--- src/rtl/cim_row_sequencer.sv ---
// rtl/cim_row_sequencer.sv - word-line sequencer for the CIM array: valid/ready ops, timed pulses, MAC row bursts
`timescale 1ns/1ps
module cim_row_sequencer #(
  parameter int ROWS      = 16,
  parameter int ADDR_W    = $clog2(ROWS),
  parameter int PULSE_CYC = 2,
  parameter int GAP_CYC   = 1
) (
  input  logic              clk,
  input  logic              cs,
  input  logic              req_valid,
  output logic              req_ready,
  input  logic [1:0]        mode,
  input  logic [ADDR_W-1:0] addr,
  input  logic [ADDR_W-1:0] burst_len,
  input  logic [ROWS-1:0]   data,
  output logic [ROWS-1:0]   WL_bar,
  output logic [ROWS-1:0]   WLB_bar,
  output logic [ADDR_W-1:0] cur_row,
  output logic              row_strobe,
  output logic              done,
  output logic              busy
);

  localparam int CNT_MAX = (PULSE_CYC > GAP_CYC) ? PULSE_CYC : GAP_CYC;
  localparam int CNT_W   = (CNT_MAX > 1) ? $clog2(CNT_MAX) : 1;
  localparam logic [CNT_W-1:0] PULSE_LOAD = CNT_W'(PULSE_CYC - 1);
  localparam logic [CNT_W-1:0] GAP_LOAD   = CNT_W'(GAP_CYC - 1);

  typedef enum logic [1:0] {S_IDLE, S_PULSE, S_GAP, S_DONE} state_e;

  state_e            state_q, state_d;
  logic [CNT_W-1:0]  cnt_q, cnt_d;
  logic [ADDR_W-1:0] rem_q, rem_d;
  logic [1:0]        mode_q, mode_d;
  logic [ROWS-1:0]   data_q, data_d;
  logic [ADDR_W-1:0] cur_row_q, cur_row_d;
  logic [ROWS-1:0]   wl_bar_q, wl_bar_d;
  logic [ROWS-1:0]   wlb_bar_q, wlb_bar_d;
  logic              row_strobe_q, row_strobe_d;

  // Returns {WL_bar, WLB_bar} for one pulse of the given mode and row.
  function automatic logic [2*ROWS-1:0] drive_bar(input logic [1:0] m,
                                                  input logic [ADDR_W-1:0] row,
                                                  input logic [ROWS-1:0] pat);
    logic [ROWS-1:0] onehot;
    logic [ROWS-1:0] wl;
    logic [ROWS-1:0] wlb;
    onehot      = '0;
    onehot[row] = 1'b1;
    case (m)
      2'b00:   begin wl = onehot; wlb = onehot; end
      2'b01:   begin wl = onehot; wlb = '0;     end
      2'b10:   begin wl = '0;     wlb = onehot; end
      default: begin wl = pat;    wlb = ~pat;   end
    endcase
    return {~wl, ~wlb};
  endfunction

  always_ff @(posedge clk or negedge cs) begin
    if (!cs) begin
      state_q      <= S_IDLE;
      cnt_q        <= '0;
      rem_q        <= '0;
      mode_q       <= 2'b00;
      data_q       <= '0;
      cur_row_q    <= '0;
      wl_bar_q     <= '1;
      wlb_bar_q    <= '1;
      row_strobe_q <= 1'b0;
    end else begin
      state_q      <= state_d;
      cnt_q        <= cnt_d;
      rem_q        <= rem_d;
      mode_q       <= mode_d;
      data_q       <= data_d;
      cur_row_q    <= cur_row_d;
      wl_bar_q     <= wl_bar_d;
      wlb_bar_q    <= wlb_bar_d;
      row_strobe_q <= row_strobe_d;
    end
  end

  always_comb begin
    state_d      = state_q;
    cnt_d        = cnt_q;
    rem_d        = rem_q;
    mode_d       = mode_q;
    data_d       = data_q;
    cur_row_d    = cur_row_q;
    wl_bar_d     = wl_bar_q;
    wlb_bar_d    = wlb_bar_q;
    row_strobe_d = 1'b0;
    case (state_q)
      S_IDLE: begin
        if (req_valid && req_ready) begin
          mode_d                 = mode;
          data_d                 = data;
          cur_row_d              = addr;
          rem_d                  = (mode == 2'b01 || mode == 2'b10) ? burst_len : '0;
          cnt_d                  = PULSE_LOAD;
          {wl_bar_d, wlb_bar_d}  = drive_bar(mode, addr, data);
          row_strobe_d           = 1'b1;
          state_d                = S_PULSE;
        end
      end
      S_PULSE: begin
        if (cnt_q != '0) begin
          cnt_d = cnt_q - 1'b1;
        end else begin
          wl_bar_d  = '1;
          wlb_bar_d = '1;
          // rem_q can only be non-zero for MAC modes
          if (rem_q != '0) begin
            cnt_d   = GAP_LOAD;
            rem_d   = rem_q - 1'b1;
            state_d = S_GAP;
          end else begin
            state_d = S_DONE;
          end
        end
      end
      S_GAP: begin
        if (cnt_q != '0) begin
          cnt_d = cnt_q - 1'b1;
        end else begin
          cur_row_d              = cur_row_q + 1'b1;
          cnt_d                  = PULSE_LOAD;
          {wl_bar_d, wlb_bar_d}  = drive_bar(mode_q, cur_row_d, data_q);
          row_strobe_d           = 1'b1;
          state_d                = S_PULSE;
        end
      end
      default: state_d = S_IDLE;
    endcase
  end

  always_comb begin
    req_ready  = (state_q == S_IDLE) && cs;
    busy       = (state_q != S_IDLE);
    done       = (state_q == S_DONE);
    WL_bar     = wl_bar_q;
    WLB_bar    = wlb_bar_q;
    cur_row    = cur_row_q;
    row_strobe = row_strobe_q;
  end

endmodule

--- config.mk ---
export PLATFORM = asap7
export DESIGN_NAME = cim_row_sequencer
export DESIGN_NICKNAME = d
export VERILOG_FILES = /design/src/rtl/cim_row_sequencer.sv
export SDC_FILE = /design/constraint.sdc
export NUM_CORES = 1
export LEC_CHECK = 0
export CAP_MARGIN = 20
export CORE_MARGIN = 1.5
export CORE_UTILIZATION = 50
export CORNER = WC
export CTS_CLUSTER_DIAMETER = 5
export CTS_CLUSTER_SIZE = 25
export DETAILED_ROUTE_END_ITERATION = 6
export DONT_BUFFER_PORTS = 1
export GPL_TIMING_DRIVEN = 0
export PLACE_DENSITY = 0.68
export SLEW_MARGIN = 20
export SYNTH_ARGS = -nofsm -noshare
export SYNTH_HDL_FRONTEND = slang
export SYNTH_SLANG_ARGS = --single-unit
--- constraint.sdc ---
# times in ps, capacitances in fF
create_clock -name clk -period 460 [get_ports clk]
set_input_delay 115 -clock clk [delete_from_list [all_inputs] [get_ports clk]]
set_output_delay 115 -clock clk [all_outputs]
set_load 5 [all_outputs]
==> results of run 1 <==
[worst max path at each step]
stage	end	cells past startpoint	slack, ps	startpoint
floorplan	req_ready	4	35	state_q[0]$_DFFE_PN0P_
global placement	req_ready	4	6	state_q[0]$_DFFE_PN0P_
detailed placement	req_ready	4	3	state_q[0]$_DFFE_PN0P_
CTS	req_ready	3	5	state_q[1]$_DFFE_PN0P_
global route	req_ready	3	7	state_q[1]$_DFFE_PN0P_
finish	req_ready	3	19	state_q[1]$_DFFE_PN0P_
[cell type report]
type | count | area [sq um] | share of cell area
Clock buffer | 14 | 1.72 | 0.0245
Tie cell | 62 | 2.71 | 0.0386
Sequential cell | 62 | 23.5 | 0.335
Multi-Input combinational cell | 297 | 33.0 | 0.470
Timing Repair Buffer | 2 | 0.248 | 0.00353
Buffer | 45 | 3.97 | 0.0565
Tap cell | 82 | 2.39 | 0.0340
Inverter | 59 | 2.67 | 0.0380
[state kept, by name (all words and copies together) (netlist names)]
signal and cells:
WL_bar 16, state_q 2, cnt_q 1, WLB_bar 16, rem_q 4, data_q 16
mode_q 2, row_strobe 1, cur_row 4
[cells in the mapped netlist]
library cell | instances | area, sq um
AO222x2 | 1 | 0.175
AO221x1 | 10 | 1.46
AND5x1 | 14 | 1.63
BUFx6f | 3 | 0.437
AO21x1 | 27 | 2.36
OAI22x1 | 4 | 0.583
OR3x1 | 5 | 0.437
AOI211x1 | 1 | 0.175
XNOR2x2 | 1 | 0.160
DFFASRHQNx1 | 62 | 23.5
OAI21x1 | 4 | 0.467
AND4x1 | 12 | 1.22
TIEHIx1 | 1 | 0.0437
NOR2x1 | 34 | 2.97
NAND2x1 | 20 | 1.75
NOR3x1 | 3 | 0.481
AND3x1 | 21 | 1.84
AO32x1 | 18 | 2.10
AOI22x1 | 22 | 3.21
AOI21x1 | 6 | 0.700
OR5x1 | 11 | 1.28
OR2x2 | 4 | 0.350
OR4x1 | 12 | 1.22
INVx4 | 1 | 0.0875
BUFx3 | 19 | 1.66
OA33x2 | 9 | 1.31
NAND2x2 | 1 | 0.146
OA21x2 | 8 | 0.816
AO22x2 | 1 | 0.146
OA22x2 | 16 | 2.33
NAND3x1 | 1 | 0.160
INVx1 | 55 | 2.41
AND2x2 | 9 | 0.787
BUFx8 | 1 | 0.175
INVx2 | 3 | 0.175
AO21x2 | 1 | 0.102
XOR2x2 | 2 | 0.321
OA211x2 | 19 | 2.22
BUFx2 | 24 | 1.75
BUFx4f | 1 | 0.117
[worst max-delay path, delay by kind of cell, from the launching register on]
family | cells | cell delay, ps
flip-flops | 1 | 95
AND/OR/NAND/NOR | 1 | 53
buffers and inverters | 2 | 83
[repair_timing]
action                                 in CTS  in global routing
hold buffers                                1                  0
setup endpoints to repair                   2                  2
setup buffers                               1                  0
endpoints found under the hold margin      62                  0
[cells in the final DEF, fill, tap and decap left out, types with 16 or more instances in the layout]
master	count
AND3x1	20
AO21x1	27
AO32x1	18
AOI22x1	22
BUFx2	24
BUFx3	17
DFFASRHQNx1	62
INVx1	55
NAND2x1	20
NOR2x1	34
OA211x2	19
OA22x2	16
TIEHIx1	62
[logic make-up after synthesis]
group,count (synthesis),share of synthesized area
xor+xnor,3,0.00760
flops,62,0.371
simple gates,147,0.226
other cells,1,0.000691
buf+inv,107,0.108
compound gates,147,0.287
[metrics by stage]
step | worst slack, ps | utilization
4_1_cts | 5.14 | 0.565
3_5_place_dp | 2.82 | 0.550
6_report | 18.9 | 0.565
2_1_floorplan | 35.0 | -
3_3_place_gp | 5.62 | 0.550
5_1_grt | 6.96 | 0.565
[power by group through the flow]
stage | registers [uW] | logic, uW | clock network (uW)
5_1_grt | 250 | 546 | 102
4_1_cts | 246 | 522 | 96.3
2_1_floorplan | 243 | 454 | 0
3_5_place_dp | 250 | 519 | 0
3_3_place_gp | 249 | 514 | 0
6_report | 246 | 526 | 95.4
[routing by layer]
metal / wire, microns / vias to the layer above / GRT usage
M1: - / 1823 / -
M2: 580 / 2767 / 0.236
M3: 796 / 522 / 0.197
M4: 256 / 67 / 0.0395
M5: 95 / 2 / 0.0452
M6: 0 / 0 / 0
M7: 0 / - / 0
==> results.py, run 1 <==
metrics = {
    "sta": {
        "maxSlewHeadroom": 0.502,
        "tns_ps": 0,
        "hold_ws_ps": 22.8,
        "min_period_ps": 441,
        "timing.fmax_mhz": 2270,
        "hold_violations": 0,
        "period_share": 0.959,
        "rsz0062_at_grt": "no",
        "worstMarginPinSlew_ps": 159,
        "clock_skew_ps": 6.50,
        "drv_slew": 0,
        "finalSetupViolations": 0,
    },
    "critical_path": {
        "critical_path_class": "flop to output pin",
        "critical_path_arrival_ps": 326,
        "crit_chain": "BUFx6f > BUFx6f > AND3x4",
        "r2r_cells": 6,
        "required_ps": 345,
        "critPathSlowestCell": "DFFASRHQNx1",
        "worst_path_most_repeated_cell": "BUFx6f",
        "reg2reg_to": "WLB_bar[13]$_DFFE_PN1P_",
        "r2r_slack_ps": 53,
        "start_kind": "flop",
        "worstSetupEndpointType": "output pin",
        "r2r_start": "state_q[1]$_DFFE_PN0P_",
        "crit_fanout": 19,
        "cpPeakStageDelay_ps": 95,
    },
    "clock_tree": {
        "cts_made_buffers": 9,
        "cts_tree": "built",
        "htree_levels": 3,
        "cts-root-buf": "BUFx4",
        "cts_num_sinks": 62,
        "clkLatencyLatePin_ps": 94,
        "path_clk_slew_ps": 31,
        "cts_buffer_depth": 2,
    },
    "power_and_ir_drop": {
        "seq_power_share": 0.284,
        "netSwitchingFraction": 0.459,
        "p_int_uw": 469,
        "power_leakage_uw": 0.628,
        "power-per-cell-area_nw_per_um2": 12300,
        "ir_drop_uv": 6480,
        "power_uw": 867,
        "pwr-share-clk": 0.110,
        "comb_power_share": 0.606,
        "p_switching_uw": 398,
    },
    "place": {
        "portBuffers": 0,
        "dp_hpwl_mm": 1.27,
        "place_area_sq_um": 68.3,
        "placed_cells": 610,
        "place.gp.congestion": 0.604,
    },
    "drt": {
        "first_pass_iters": 4,
        "drt_iter0_markers": 184,
        "vias_per_cell": 8.32,
        "avgRoutedWirePerCell_microns": 2.77,
        "num_vias": 5181,
        "wl_mm": 1.73,
        "drcViolationCount": 0,
        "ant_nets": 0,
    },
    "synth": {
        "syn_avg_cell_area_sq_um": 0.135,
        "synth.distinct_cells": 40,
        "synthCells": 467,
        "yosysWarnings": 1,
        "ys_seq_area_frac": 0.371,
        "ys_seq_elements": 62,
        "syn_area_sq_um": 63.3,
    },
    "cells_and_area": {
        "fillers": 652,
        "syn_to_final_growth_pct": 11.0,
        "drive_above_1_share": 0.255,
        "design_area_sq_um": 70.2,
        "antennaDiodeCount": 0,
        "layout.cells.non_filler": 623,
        "nNetsFinal": 567,
    },
    "global_routing": {
        "grt_util_all_layers": 0.105,
        "grt_pass1_wl_mm": 2.58,
        "grt_pass1_vias": 4591,
        "grt_max_degree": 63,
        "grt.overflow.total": 0,
    },
    "floorplanning": {
        "io_pins": 69,
        "start_util": 0.509,
        "die_area_sq_um": 203,
        "fp.dieW_microns": 14.2,
        "rows": 41,
        "fp.dieH_microns": 14.2,
        "core_area_sq_um": 124,
    },
    "min_path": {
        "hp-start": "data[8]",
        "hold_depth": 1,
        "holdPathEnd": "data_q[8]$_DFFE_PN0P_",
        "hold_class": "input port to flop",
    },
    "run_status": {
        "outcome": "complete, no violations",
    },
    "job": {
        "maxCapViolCount": 0,
    },
}
(Power assumes the default switching activity.)
==> inputs of run 2 (changes only) <==
- RECOVER_POWER: unset -> 50
==> run 2 against run 1 <==
Against the previous run: the flow now finishes with violations (max-slew violations); worst hold slack better by 1.1 ps; die area did not move; global-route usage unchanged; sequential power barely moved; fmax grew 0.23%.
==> results.py, run 2 (synthesized netlist as in run 1, its figures left out) <==
metrics = {
    "min_path": {
        "hold_class": "input port to flop",
    },
    "cells_and_area": {
        "most-common-layout-cells": "DFFASRHQNx1, TIEHIx1, INVx1",
        "layout.cells.non_filler": 623,
        "drive_above_1_share": 0.253,
        "antennaDiodeCount": 0,
        "syn_to_final_growth_pct": 10.8,
        "finalCoreUtilization": 0.564,
        "nNetsFinal": 567,
    },
    "sta": {
        "worstMarginPinSlew_ps": 505,
        "clock_skew_ps": 6.35,
        "maxSlewHeadroom": -0.577,
        "timing.fmax_mhz": 2270,
        "worst_slack_ps": 19.9,
        "tns_ps": 0,
        "finalSetupViolations": 0,
        "hold_violations": 0,
        "rsz0062_at_grt": "no",
        "drv_slew": 63,
        "period_share": 0.957,
        "hold_ws_ps": 23.9,
        "min_period_ps": 440,
    },
    "clock_tree": {
        "path_clk_slew_ps": 31,
        "cts_tree": "built",
        "cts_made_buffers": 9,
        "cts-root-buf": "BUFx4",
        "htree_levels": 3,
        "cts_buffer_depth": 2,
        "clkLatencyLatePin_ps": 93,
        "cts_num_sinks": 62,
    },
    "drt": {
        "first_pass_iters": 4,
        "wl_mm": 1.73,
        "ant_nets": 0,
        "drcViolationCount": 0,
        "drt_iter0_markers": 172,
        "vias_per_cell": 8.31,
        "avgRoutedWirePerCell_microns": 2.77,
        "num_vias": 5179,
    },
    "power_and_ir_drop": {
        "ir_drop_uv": 6480,
        "power_leakage_uw": 0.625,
        "power-per-cell-area_nw_per_um2": 12400,
    },
    "global_routing": {
        "grt_util_all_layers": 0.105,
        "grt.overflow.total": 0,
        "grt_max_degree": 63,
        "grt_pass1_wl_mm": 2.58,
        "grt_pass1_vias": 4591,
    },
    "place": {
        "portBuffers": 0,
        "place.gp.congestion": 0.604,
        "dp_slack_ps": 2.82,
        "dp_hpwl_mm": 1.27,
        "placed_cells": 610,
    },
    "floorplanning": {
        "fp.dieH_microns": 14.2,
        "start_util": 0.509,
        "rows": 41,
        "die_area_sq_um": 203,
        "core_area_sq_um": 124,
        "io_pins": 69,
        "fp.dieW_microns": 14.2,
    },
    "critical_path": {
        "crit_fanout": 19,
        "critical_path_arrival_ps": 325,
        "start_kind": "flop",
        "critical_path_class": "flop to output pin",
        "required_ps": 345,
        "worstSetupEndpointType": "output pin",
    },
    "run_status": {
        "violations": "max-slew violations",
        "outcome": "finished with violations",
    },
    "job": {
        "maxCapViolCount": 0,
    },
}
[run 2: timing repair]
item | CTS | global route
endpoints found under the hold margin | 62 | 0
setup buffers | 1 | 0
setup endpoints to repair | 2 | 2
hold buffers | 1 | 0
[run 2: critical path, stage by stage, from the launching register on]
cell,delay [ps]
DFFASRHQNx1,95
BUFx6f,41
BUFx6f,42
AND3x4,53
[run 2: power by group]
group | total (uW) | switching (uW) | internal [uW]
clock network | 95.3 | 42.1 | 53.2
registers | 246 | 41.6 | 205
logic | 525 | 314 | 211
[run 2: through the flow]
step / total power [uW] / cell area, sq um
after floorplan: 697 / 65.9
after global placement: 763 / 68.3
after detailed placement: 768 / 68.3
after CTS: 864 / 70.2
after global routing: 897 / 70.1
final: 866 / 70.1
[run 2: worst paths after layout]
kind,startpoint,endpoint,slack [ps],cells past startpoint
max,state_q[1]$_DFFE_PN0P_,req_ready,20,3
max reg2reg,state_q[1]$_DFFE_PN0P_,WLB_bar[13]$_DFFE_PN1P_,29,6
min in group asynchronous,cs,data_q[4]$_DFFE_PN0P_,133,1
min,data[8],data_q[8]$_DFFE_PN0P_,24,1
max in group asynchronous,cs,WL_bar[2]$_DFFE_PN1P_,111,1
min reg2reg,WLB_bar[3]$_DFFE_PN1P_,WLB_bar[3]$_DFFE_PN1P_,83,1
[run 2: layout make-up]
cell class,count,area (sq um)
inverter,59,2.67
timing repair buffer,2,0.146
clock buffer,14,1.72
sequential,62,23.5
buffer,45,3.97
tie,62,2.71
tap,82,2.39
fill,655,54.2
multi-input combinational,297,33.0
[run 2: routing by layer]
| metal | vias up | routed length (microns) | track usage |
|---|---|---|---|
| M1 | 1823 | - | - |
| M2 | 2781 | 579 | 0.236 |
| M3 | 493 | 790 | 0.197 |
| M4 | 80 | 258 | 0.0395 |
| M5 | 2 | 96 | 0.0452 |
| M6 | 0 | 0 | 0 |
| M7 | - | 0 | 0 |
==> inputs of run 3 (changes only) <==
- ABC_AREA: unset -> 1
- CAP_MARGIN: 20 -> 40
==> run 3 against run 2 <==
Against the previous run: the run still ends with max-slew violations unresolved; fmax is 1.3% higher; sequential cell count stayed put; clock power is 2% higher; routed wire length is 2.0% lower; first-iteration DRC count is 39% lower; critical path depth stayed put; synthesized cell count is 25% higher; setup slack better by 5.5 ps; sequential share of layout area is 3.6 points lower; cell count is 20% higher; clock-buffer cell count is 1 lower; largest cell class unchanged.
==> results.py, run 3 <==
metrics = {
    "cells_and_area": {
        "layout.cells.non_filler": 745,
        "design_area_sq_um": 78.5,
        "finalCoreUtilization": 0.567,
        "most-common-layout-cells": "INVx1, OAI21x1, AOI21x1",
        "nNetsFinal": 684,
        "syn_to_final_growth_pct": 9.58,
        "drive_above_1_share": 0.129,
        "mostFrequentLayoutCell": "INVx1",
        "antennaDiodeCount": 0,
    },
    "drt": {
        "vias_per_cell": 7.16,
        "drcViolationCount": 0,
        "wl_m3_microns": 740,
        "first_pass_iters": 4,
        "routed-wl-m4_microns": 256,
        "m2Wirelength_microns": 635,
        "ant_nets": 0,
        "drt_iter0_markers": 105,
        "wl_mm": 1.69,
        "num_vias": 5335,
        "avgRoutedWirePerCell_microns": 2.27,
    },
    "critical_path": {
        "r2r_start": "state_q[1]$_DFFE_PN0P_",
        "cpPeakStageDelay_ps": 89,
        "worstSetupStartpoint": "cur_row[2]$_DFFE_PN0P_",
        "critPathSlowestCell": "DFFASRHQNx1",
        "crit_chain": "BUFx2 > INVx1 > BUFx3",
        "critical_path_class": "flop to output pin",
        "critical_path_arrival_ps": 320,
        "r2r_cells": 7,
        "worstSetupEndpointType": "output pin",
        "start_kind": "flop",
        "required_ps": 345,
        "crit_fanout": 10,
    },
    "global_routing": {
        "grt_max_degree": 63,
        "grt_util_all_layers": 0.0920,
        "grt_pass1_wl_mm": 2.60,
        "grt_pass1_vias": 4643,
        "grt.overflow.total": 0,
    },
    "power_and_ir_drop": {
        "power_leakage_uw": 0.721,
        "p_switching_uw": 481,
        "ir_drop_uv": 3460,
        "pwr-share-clk": 0.105,
        "seq_power_share": 0.250,
        "p_int_uw": 446,
        "power_uw": 928,
        "comb_power_share": 0.646,
        "netSwitchingFraction": 0.519,
        "power-per-cell-area_nw_per_um2": 11800,
    },
    "sta": {
        "rsz0062_at_grt": "no",
        "finalSetupViolations": 0,
        "period_share": 0.945,
        "worstMarginPinSlew_ps": 516,
        "hold_violations": 0,
        "clock_skew_ps": 7.74,
        "min_period_ps": 435,
        "maxSlewHeadroom": -0.613,
        "tns_ps": 0,
        "drv_slew": 63,
        "timing.fmax_mhz": 2300,
    },
    "synth": {
        "synth_area_leaders": "DFFASRHQNx1, AOI21x1, OAI21x1",
        "yosysWarnings": 1,
        "synthCells": 582,
        "syn_area_sq_um": 71.7,
        "syn_avg_cell_area_sq_um": 0.123,
        "yosys.area.top_type": "DFFASRHQNx1",
        "ys.flop_type": "DFFASRHQNx1",
        "ys_async_sr_fraction": 1.00,
        "synth.distinct_cells": 30,
        "ys_seq_area_frac": 0.328,
        "synth_top_area_share": 0.328,
        "synth_common_cells": "INVx1, AOI21x1, OAI21x1, DFFASRHQNx1, NOR2x1",
        "synth_most_common_cell": "INVx1",
        "ys_seq_elements": 62,
    },
    "floorplanning": {
        "io_pins": 69,
        "core_area_sq_um": 139,
        "fp.dieH_microns": 15.0,
        "rows": 43,
        "fp.dieW_microns": 15.0,
        "start_util": 0.517,
        "die_area_sq_um": 224,
    },
    "job": {
        "maxCapViolCount": 0,
    },
    "run_status": {
        "violations": "max-slew violations",
        "outcome": "finished with violations",
    },
    "min_path": {
        "hp-start": "data[11]",
        "hold_depth": 1,
        "hold_class": "input port to flop",
    },
    "place": {
        "place.gp.congestion": 0.574,
        "placed_cells": 729,
        "dp_hpwl_mm": 1.32,
        "portBuffers": 0,
        "place_area_sq_um": 76.9,
    },
    "clock_tree": {
        "path_clk_slew_ps": 35,
        "cts-root-buf": "BUFx4",
        "post-cts-setup-buffers": 0,
        "cts_num_sinks": 62,
        "clkLatencyLatePin_ps": 94,
        "cts_buffer_depth": 2,
        "ctsHoldBuffers": 1,
        "cts_made_buffers": 9,
        "cts_tree": "built",
        "htree_levels": 3,
    },
}
run 3: cell types whose count changed in the layout (fill, tap and decap cells not counted), sizes merged, moves of 11 or more:
cell / before / now
AOI21: 6 / 86
AO32: 18 / 0
AND5: 14 / 0
AOI22: 22 / 0
OA211: 19 / 0
OR5: 11 / 0
NOR2: 34 / 54
INV: 59 / 109
OAI21: 4 / 86
OA22: 16 / 0
AO21: 28 / 42
run 3: kinds of logic after synthesis:
logic type / synth area share
flip-flops: 0.328
buffers and inverters: 0.121
XOR/XNOR: 0.0112
other: 0.000610
AND/OR/NAND/NOR: 0.189
AO/OA/AOI/OAI: 0.350
run 3: final cells by class:
type                            count  area (sq um)
Inverter                          107          4.71
Clock buffer                       13          1.57
Fill cell                         786          60.0
Sequential cell                    62          23.5
Timing Repair Buffer                1        0.0729
Buffer                             42          3.94
Tie cell                           62          2.71
Clock inverter                      2         0.160
Tap cell                           86          2.51
Multi-Input combinational cell    370          39.4
run 3: through the flow:
step	setup WS, ps	hold WS (ps)
floorplan	71.8	72.2
global placement	35.5	84.2
detailed placement	33.8	83.4
CTS	24.0	21.3
global route	13.6	16.5
finish	25.4	21.1
run 3: critical path, delay by kind of cell (launching register included):
kind	cells	cell delay, ps
buffers and inverters	3	134
DFF	1	89
run 3: power by group through the flow:
stage               sequential, uW  combinational, uW  clock (uW)
finish                         232                599        97.1
global route                   234                629         102
CTS                            231                603        97.7
detailed placement             234                599           0
global placement               233                592           0
floorplan                      228                531           0
run 3: path summary, 6_finish.rpt:
kind,end,slack (ps)
worst max-delay path,cur_row[2],25
worst min-delay path,data_q[11]$_DFFE_PN0P_,21
worst max register to register,data_q[9]$_DFFE_PN0P_,37
worst min register to register,rem_q[0]$_DFFE_PN0P_,104
max in group asynchronous,WLB_bar[13]$_DFFE_PN1P_,106
min in group asynchronous,rem_q[1]$_DFFE_PN0P_,123
run 3: metal layers:
layer	up-vias	GRT usage	share of wire
M2	2928	0.221	0.38
M1	1977	-	-
M3	379	0.164	0.44
M6	0	0	0
M5	0	0.0245	0.035
M7	-	0	0
M4	51	0.0435	0.15
